[config.mk]
export PLATFORM = ihp-sg13g2
export DESIGN_NAME = shift_add_mul_ctrl
export DESIGN_NICKNAME = d
export VERILOG_FILES = /design/src/rtl/shift_add_mul_ctrl.sv
export SDC_FILE = /design/constraint.sdc
export NUM_CORES = 1
export LEC_CHECK = 0
export ABC_AREA = 1
export BUFFER_PORTS_ARGS = -buffer_cell sg13g2_buf_1
export CORE_AREA = 20 20 83 86
export CTS_CLUSTER_DIAMETER = 150
export DETAILED_ROUTE_END_ITERATION = 10
export DIE_AREA = 0 0 103 106
export HOLD_SLACK_MARGIN = 0.15
export PLACE_DENSITY = 0.3
export SYNTH_ARGS = -nofsm -noshare
export SYNTH_HDL_FRONTEND = slang
export SYNTH_SLANG_ARGS = --single-unit
[constraint.sdc]
create_clock -name Clk -period 1.5 [get_ports Clk]
set_clock_uncertainty 0.1 [all_clocks]
set_input_delay 0.3 -clock Clk [delete_from_list [all_inputs] [get_ports Clk]]
set_output_delay 0.3 -clock Clk [all_outputs]
set_load 0.05 [all_outputs]
[src/rtl/shift_add_mul_ctrl.sv]
// Sequencer for the shift-and-add multiplier: drives A/B shift-register ops and accumulator strobes.
// Moore FSM, outputs from state only; SHIFT_ADD_EARLY_EXIT_EN ends the run when B becomes zero.
module shift_add_mul_ctrl #(
  parameter int WIDTH = 4,
  localparam int CNT_W = $clog2(WIDTH)
) (
  input  logic             Clk,
  input  logic             reset,
  input  logic             start,
  input  logic             b_lsb,
  input  logic             b_zero,
  output logic [1:0]       a_op,
  output logic [1:0]       b_op,
  output logic             acc_clr,
  output logic             add_en,
  output logic [CNT_W-1:0] iter,
  output logic             busy,
  output logic             done
);

  typedef enum logic [2:0] {
    S_IDLE,
    S_CLEAR,
    S_LOAD,
    S_TEST,
    S_ADD,
    S_SHIFT,
    S_DONE
  } state_t;

  localparam logic [1:0] OP_HOLD  = 2'b00;
  localparam logic [1:0] OP_CLEAR = 2'b01;
  localparam logic [1:0] OP_LOAD  = 2'b10;
  localparam logic [1:0] OP_SHIFT = 2'b11;

  localparam logic [CNT_W-1:0] LAST_ITER = CNT_W'(WIDTH - 1);

  state_t state, state_nxt;
  logic   last_iter;

  assign last_iter = (iter == LAST_ITER);

  always_ff @(posedge Clk) begin
    if (reset) begin
      state <= S_IDLE;
      iter  <= '0;
    end else begin
      state <= state_nxt;
      if (state == S_CLEAR) begin
        iter <= '0;
      end else if (state == S_SHIFT && !last_iter) begin
        iter <= iter + CNT_W'(1);
      end
    end
  end

`ifdef SHIFT_ADD_EARLY_EXIT_EN
  logic b_exhausted;
  assign b_exhausted = b_zero;
`else
  logic b_exhausted;
  logic unused_b_zero;
  assign b_exhausted   = 1'b0;
  assign unused_b_zero = b_zero;
`endif

  always_comb begin
    state_nxt = state;
    a_op      = OP_HOLD;
    b_op      = OP_HOLD;
    acc_clr   = 1'b0;
    add_en    = 1'b0;
    busy      = 1'b1;
    done      = 1'b0;
    case (state)
      S_IDLE: begin
        busy = 1'b0;
        if (start) state_nxt = S_CLEAR;
      end
      S_CLEAR: begin
        a_op      = OP_CLEAR;
        b_op      = OP_CLEAR;
        acc_clr   = 1'b1;
        state_nxt = S_LOAD;
      end
      S_LOAD: begin
        a_op      = OP_LOAD;
        b_op      = OP_LOAD;
        state_nxt = S_TEST;
      end
      S_TEST: begin
        // An empty B register means no partial products remain.
        if (b_exhausted)  state_nxt = S_DONE;
        else if (b_lsb)   state_nxt = S_ADD;
        else              state_nxt = S_SHIFT;
      end
      S_ADD: begin
        add_en    = 1'b1;
        state_nxt = S_SHIFT;
      end
      S_SHIFT: begin
        a_op      = OP_SHIFT;
        b_op      = OP_SHIFT;
        state_nxt = last_iter ? S_DONE : S_TEST;
      end
      S_DONE: begin
        done      = 1'b1;
        state_nxt = S_IDLE;
      end
      default: begin
        busy      = 1'b0;
        state_nxt = S_IDLE;
      end
    endcase
  end

endmodule

# Word level (Yosys, flattened, before mapping)
# Cells that the tools add are included.
# Widths: inputs -> output; s select.
[word_totals]
register_bits = 5
latch_bits = 0
mem_bits_rw = 0
romBits = 0
input_bits = 5
wordCells = 25
mem_count = 0
[classes]
addsub = 1
multipliers = 0
div = 0
magnitude_cmp = 0
n_eq_ne = 8
n_shift = 0
muxes = 9
n_bitwise = 0
reduce_logical = 5
[op_table]
columns = ["cell", "count"]
rows = [
  ["$pmux 3 s6", 1],
  ["$eq 3x3->1 const B", 3],
  ["$eq 3x2->1 const B", 2],
  ["$mux 3", 2],
  ["$pmux 2 s3", 1],
  ["$reduce_or 6->1", 1],
  ["$mux 1", 5],
  ["$eq 3x1->1 const B", 1],
  ["$logic_not 3->1", 1],
  ["$add 2x1->2 const B", 1],
  ["$eq 2x2->1 const B", 1],
  ["$ne 2x2->1 const B", 1],
  ["$reduce_or 2->1", 1],
  ["$logic_and 1x1->1", 1],
  ["$logic_not 1->1", 1],
]

# Longest topological paths before layout
# Gate-level depths: netlist of run 1.
[logic_depth]
depth_word = 3
mapped_depth = 6
depth_no_buf = 6

# Least setup slack after synthesis of run 1
# Ideal clock, no wire load.
[synth_path]
path_kind = "register to output"
start = "register state[1]"
end = "output port b_op[1]"
t_arrival_ns = 0.851
t_required_ns = 1.100
setup_slack_ns = 0.249
path_stages_with_launch = 5
n_path_buf = 1
path_cell_list = "dfrbpq_1 > inv_4 > nand3_1 > nand2_1 > buf_1"
[synth_between]
elab_chain_len = 2
elab_cells_between_ends = 4
classes_between = "eq/ne (3); mux (1)"
[synth_lines]
columns = ["element", "line", "text"]
rows = [
  ["start, declared", "38", "state_t state, state_nxt;"],
  ["start signal, assigned", "48", "state <= state_nxt;"],
  ["$eq 3x3->1 (tied with other cells)", "--", ""],
  ["$pmux 2 s3 (*)", "--", ""],
  ["end, declared", "13", "output logic [1:0] b_op,"],
]
# Mark *: on every way between the ends. The rest lies on a longest branch, timed or not.

# Worst setup path after layout of run 1
[layout_path]
start = "register state[0]"
end = "output port acc_clr"
[layout_between]
elab_chain_len = 2
[layout_lines]
columns = ["element", "line", "text"]
rows = [
  ["$eq 3x1->1", "75", "case (state)"],
  ["$mux 1", "75", ""],
  ["end, declared", "14", "output logic acc_clr,"],
]
# No other way between the ends.

==> metrics.md, run 1 <==
| Metric | Value |
|---|---|
| Starting Density | 0.157 |
| Most instantiated cells after synthesis | 12 x nand2_1, 8 x inv_1, 8 x nor2_1, 5 x dfrbpq_1, 5 x nand3_1 |
| Fraction of layout cells with a size suffix above 1 | 0.0725 |
| CP Data Required Time | 1.10 ns |
| Flops & latches, synth | 5 |
| Via-to-Cell Ratio | 4.61 |
| Hold WC Path Type | input port to register |
| Final Cycle Share | 0.888 |
| Multi-input logic area | 270 um2 |
| I/O Buffers | 13 |
| Worst-Skew Late Latency | 0.14 ns |
| DP Cell Count | 65 |
| Area growth from synthesis to layout | 23.9% |
| CTS buffer count | 3 |
| Register area share after synthesis | 0.414 |
| Initial DRC count | 18 |
| Width of the die | 103 um |
| Power Density | 546 nW/um2 |
| DR pass1 iterations | 3 |
| Run status | completed |
| Layout Cells excl Fill | 69 |
| Max Clock Freq | 751 MHz |
| Setup TNS | 0 ns |
| Largest net degree at the start of global routing | 9 |
| Worst setup EP type | output pin |
| Post-synth top area share | 0.414 |
| Die H | 106 um |
| H-tree levels | 1 |
| Global Route Usage Sum | 0.0193 |
| FF+latch area | 245 um2 |
| Final setup vio count | 0 |
| DIE AREA | 10900 um2 |
| Post-synth top area cell | dfrbpq_1 |
| Mean Syn Cell Area | 11.8 um2 |
| Final hold violations | 0 |
| Max-fanout violation count | 0 |
| Leak Pwr | 190 nW |
| Top-count cell post-synth | nand2_1 |
| Root Buffer Master | buf_2 |
| Resized cells post-CTS | 0 |
| Hold-fix buffers, CTS | 0 |
| # diodes | 0 |
| Fin crit period | 1.33 ns |
| Routability Congestion | 0.479 |
| Slew at the pin closest to its max-slew limit | 0.228 ns |
| Setup crit start kind | register |
| Yosys warns | 1 |
| Slew HR | 0.909 |
| Fillers | 285 |
| DR WL/cell | 18.9 um |
| Max_cap viols | 0 |
| Initial antenna violation count | 0 |
| Clock tree sinks | 5 |
| Netlist Area Pre-Place | 591 um2 |
| Post-CTS Setup Bufs | 0 |
| CTS clk-pin slew, worst paths | 0.04 ns |
| CTS max path bufs | 2 |
| Routed vias | 318 |
| Residual DRC count | 0 |
| FP Rows | 16 |
| First-pass GRT wire length | 2.12 mm |
| Distinct cell type count after synthesis | 14 |
| TAP cells | 0 |
| Final net count | 75 |
| Slew Limit Fails | 0 |
| CTS tree | built |
| Grt total ovfl | 0 |
| RSZ-0062 raised after global routing | no |
| Cells after synthesis | 50 |
| Vias in the first global route | 356 |
| Critical path type | register to output pin |
| Core ar. | 3770 um2 |
| Critical path fanouts, max | 8 |
| Synth top area cells | dfrbpq_1 41%, nand2_1 15%, nor2_1 9.8% |
| Ys flop type | dfrbpq_1 |
| Ports | 15 |
| Routed Wire Length | 1.30 mm |
| Routed Antenna Nets | 0 |
| VDD IR max | 1640 uV |
| DPL Wire Length | 1.14 mm |
| Critical path arrival | 0.93 ns |
==> per-layer routing <==
metal   wire, um  track usage  vias to the layer above
Metal1         -            -                      189
Metal2       585       0.0414                      129
Metal3       717       0.0362                        0
Metal4         0            0                        0
Metal5         0            0                        -
==> sequential cells by signal, summed over array words and instances, names as in the netlist <==
register  count
iter          2
state         3
==> layout by cell type (no fill, tap or decap) <==
cell type  count
a22oi_1        1
nor3_1         1
buf_2          3
inv_1          9
nor2_2         1
tiehi          5
dfrbpq_1       5
a21oi_1        2
inv_4          1
nor2b_1        2
nand2_1       12
nand3b_1       1
nand3_1        5
nor2_1         8
buf_1         13
==> logic make-up (layout without fill, tap and decap cells) <==
group	count (synthesis)	after routing	synth area share
compound gates	3	3	0.0490
buf+inv	11	26	0.117
flops	5	5	0.414
other cells	1	5	0.0123
simple gates	30	30	0.408
==> power breakdown <==
part           internal (W)  total [W]  switching, W
logic             0.0000257   0.000114     0.0000882
registers          0.000196   0.000208     0.0000117
clock network     0.0000413  0.0000783     0.0000368
==> critical path: stages, from the launching register on <==
cell and delay [ns]:
dfrbpq_1 0.26, inv_1 0.08, nor2_2 0.10, nand2_1 0.11
inv_1 0.05, buf_1 0.20
==> path summary, 6_finish.rpt <==
kind / start / endpoint / slack, ns / cells after the start
min: reset / state[1] / 0.18 / 2
max: state[0] / acc_clr / 0.17 / 5
min reg2reg: iter[1] / iter[1] / 0.23 / 2
max reg2reg: state[0] / state[2] / 0.61 / 4
==> metrics by stage <==
stage          worst slack, ns  instance area (um2)  power [W]   util  hold slack, ns
6_report                 0.168                  733   0.000400  0.194           0.178
5_1_grt                 0.0546                  733   0.000426  0.194           0.198
3_5_place_dp             0.307                  700   0.000326  0.186           0.215
4_1_cts                  0.146                  733   0.000404  0.194           0.181
3_3_place_gp             0.308                  700   0.000327  0.186           0.223
2_1_floorplan            0.249                  621   0.000299      -           0.214
==> cell type report <==
class,instances,share of cell area
Sequential cell,5,0.334
Multi-Input combinational cell,33,0.369
Inverter,9,0.0743
Tie cell,5,0.0495
Timing Repair Buffer,13,0.129
Clock buffer,3,0.0371
Clock inverter,1,0.00743
(Power assumes the default switching activity.)
==> run 2: changes to the inputs <==
- ABC_AREA: 1 -> unset
==> metrics.md, run 2 <==
| Metric | Value |
|---|---|
| Register area share after synthesis | 0.447 (+0.0329) |
| Via-to-Cell Ratio | 4.84 (+5.1%) |
| Fraction of layout cells with a size suffix above 1 | 0.105 (+0.0328) |
| Clock tree sinks | 5 (unchanged) |
| Ys flop type | dfrbpq_1 |
| Mean Syn Cell Area | 14.4 um2 (+22%) |
| Grt total ovfl | 0 (unchanged) |
| Slew Limit Fails | 0 (unchanged) |
| Width of the die | 103 um (unchanged) |
| Hold-fix buffers, CTS | 0 (unchanged) |
| Max reg flops | 3 (unchanged) |
| Most common cell after layout, fill and taps aside | buf_1 |
| Max_cap viols | 0 (unchanged) |
| Root Buffer Master | buf_2 |
| # diodes | 0 (unchanged) |
| CTS buffer count | 3 (unchanged) |
| Netlist Area Pre-Place | 548 um2 (-7.4%) |
| Metal3 WL | 656 um (-8.5%) |
| FP Rows | 16 (unchanged) |
| Max-fanout violation count | 0 (unchanged) |
| Distinct cell type count after synthesis | 18 (+4) |
| DRT Metal2 WL | 617 um (+5.5%) |
| Fin crit period | 1.35 ns (+0.0163 ns) |
| Fillers | 289 (+1.4%) |
| Routed vias | 276 (-13%) |
| Final Cycle Share | 0.899 (+0.0109) |
| Power Density | 499 nW/um2 (-8.6%) |
| Setup crit start kind | register |
| Final hold violations | 0 (unchanged) |
| DIE AREA | 10900 um2 (unchanged) |
| Cells after synthesis | 38 (-24%) |
| Slowest-stage cell, CP | dfrbpq_1 |
| Critical path arrival | 0.95 ns (+0.02 ns) |
| CTS tree | built |
| Worst-Skew Late Latency | 0.14 ns (about the same) |
| Largest register by flop count | state |
| Resized cells post-CTS | 0 (unchanged) |
| CTS clk-pin slew, worst paths | 0.04 ns (about the same) |
| Flops & latches, synth | 5 (unchanged) |
| Max Clock Freq | 742 MHz (-1.2%) |
| Slew at the pin closest to its max-slew limit | 0.220 ns (-0.00797 ns) |
| Routed Antenna Nets | 0 (unchanged) |
| VDD IR max | 1150 uV (-29%) |
| Setup TNS | 0 ns (unchanged) |
| Worst setup EP type | output pin |
| Critical path fanouts, max | 8 (unchanged) |
| Leak Pwr | 191 nW (+0.94%) |
| Post-synth top area share | 0.447 (+0.0329) |
| Global Route Usage Sum | 0.0186 (-0.000674) |
| FF+latch area | 245 um2 (unchanged) |
| CP peak stage delay | 0.25 ns (about the same) |
| Most frequent cells in the layout | 13 x buf_1, 5 x a21oi_1, 5 x dfrbpq_1, 5 x tiehi |
| Area growth from synthesis to layout | 25.8% |
| Vias in the first global route | 336 (-5.6%) |
| Synth top area cells | dfrbpq_1 45%, a21oi_1 8.3%, nand3_1 6.6% |
| Initial antenna violation count | 0 (unchanged) |
| Die H | 106 um (unchanged) |
| I/O Buffers | 13 (unchanged) |
| Yosys warns | 1 (unchanged) |
| Hold WC Path Type | register to register |
| Post-synth top area cell | dfrbpq_1 |
| First-pass GRT wire length | 2.03 mm (-4.1%) |
| H-tree levels | 1 (unchanged) |
| Layout Cells excl Fill | 57 (-17%) |
| Critical path, cell by cell | inv_1 > nand3_1 > o21ai_1 > buf_1 |
| Starting Density | 0.145 (-0.0115) |
| Final net count | 63 (-16%) |
| Run status | completed |
| Ports | 15 (unchanged) |
| Routability Congestion | 0.492 (+2.7%) |
| DP Cell Count | 53 (-18%) |
| Final setup vio count | 0 (unchanged) |
| Most instantiated cells after synthesis | 5 x a21oi_1, 5 x dfrbpq_1, 4 x nand2_1, 4 x nand3_1 |
| Routed length on Metal4 | 0 um (unchanged) |
| Slew HR | 0.912 (+0.00318) |
| Routed Wire Length | 1.27 mm (-2.2%) |
| DPL Wire Length | 1.04 mm (-8.8%) |
| CP Data Required Time | 1.10 ns (about the same) |
| DR WL/cell | 22.4 um (+18%) |
| Critical path type | register to output pin |
| Multi-input logic area | 254 um2 (-6.0%) |
| CTS max path bufs | 2 (unchanged) |
| Initial DRC count | 12 (-6) |
| Residual DRC count | 0 (unchanged) |
| Post-CTS Setup Bufs | 0 (unchanged) |
| RSZ-0062 raised after global routing | no |
| DR pass1 iterations | 2 (-1) |
| Top Registers | state x3, iter x2 |
| TAP cells | 0 (unchanged) |
| Core ar. | 3770 um2 (unchanged) |
| Largest net degree at the start of global routing | 9 (unchanged) |
## run 2: cell count changes after synthesis, moves of 2 or more
cell     previous run  this run
nor3_1              1         3
nand2_1            12         4
a21oi_1             2         5
o21ai_1             0         2
inv_1               8         3
nor2_1              8         1
## run 2: where the power goes
group	total (W)	switching (W)	internal [W]
Combinational	0.0000718	0.0000541	0.0000177
Clock	0.0000761	0.0000347	0.0000412
Sequential	0.000196	0.00000782	0.000188
## run 2: final cells by class
cell class                 count  area share
sequential                     5       0.355
tie                            5      0.0526
clock inverter                 1     0.00789
clock buffer                   3      0.0395
inverter                       4      0.0395
timing repair buffer          13       0.137
multi-input combinational     26       0.368
## run 2: logic make-up (layout without fill, tap and decap cells)
group / count (synthesis) / after routing / share of synthesized area
buf+inv: 6 / 21 / 0.0762
other cells: 1 / 5 / 0.0132
simple gates: 17 / 17 / 0.288
mux: 1 / 1 / 0.0331
flops: 5 / 5 / 0.447
compound gates: 8 / 8 / 0.142
## run 2: per-layer routing
metal	GRT usage	vias to the layer above	share of wire
Metal4	0	0	0
Metal1	-	164	-
Metal3	0.0323	0	0.51
Metal5	0	-	0
Metal2	0.0437	112	0.48
## run 2: worst max-delay path: cells and delay by family (launching register included)
family          cells  cell delay (ns)
compound gates      1             0.08
buf+inv             2             0.35
flops               1             0.25
simple gates        1             0.13
## run 2: worst paths after layout
path                            slack [ns]       to  cells after the start  startpoint
worst min-delay path                  0.24  iter[1]                      2     iter[1]
worst max-delay path                  0.15  b_op[1]                      4    state[0]
worst max register to register        0.64  iter[0]                      4    state[1]
worst min register to register        0.24  iter[1]                      2     iter[1]
## run 2: per-stage QoR
stage | area [um2] | hold slack (ns) | total power [W] | util | setup slack [ns]
6_report | 689 | 0.242 | 0.000344 | 0.183 | 0.152
4_1_cts | 689 | 0.247 | 0.000351 | 0.183 | 0.106
3_3_place_gp | 657 | 0.240 | 0.000273 | 0.174 | 0.283
3_5_place_dp | 657 | 0.233 | 0.000272 | 0.174 | 0.279
5_1_grt | 689 | 0.251 | 0.000361 | 0.183 | 0.0368
2_1_floorplan | 577 | 0.210 | 0.000254 | - | 0.0536
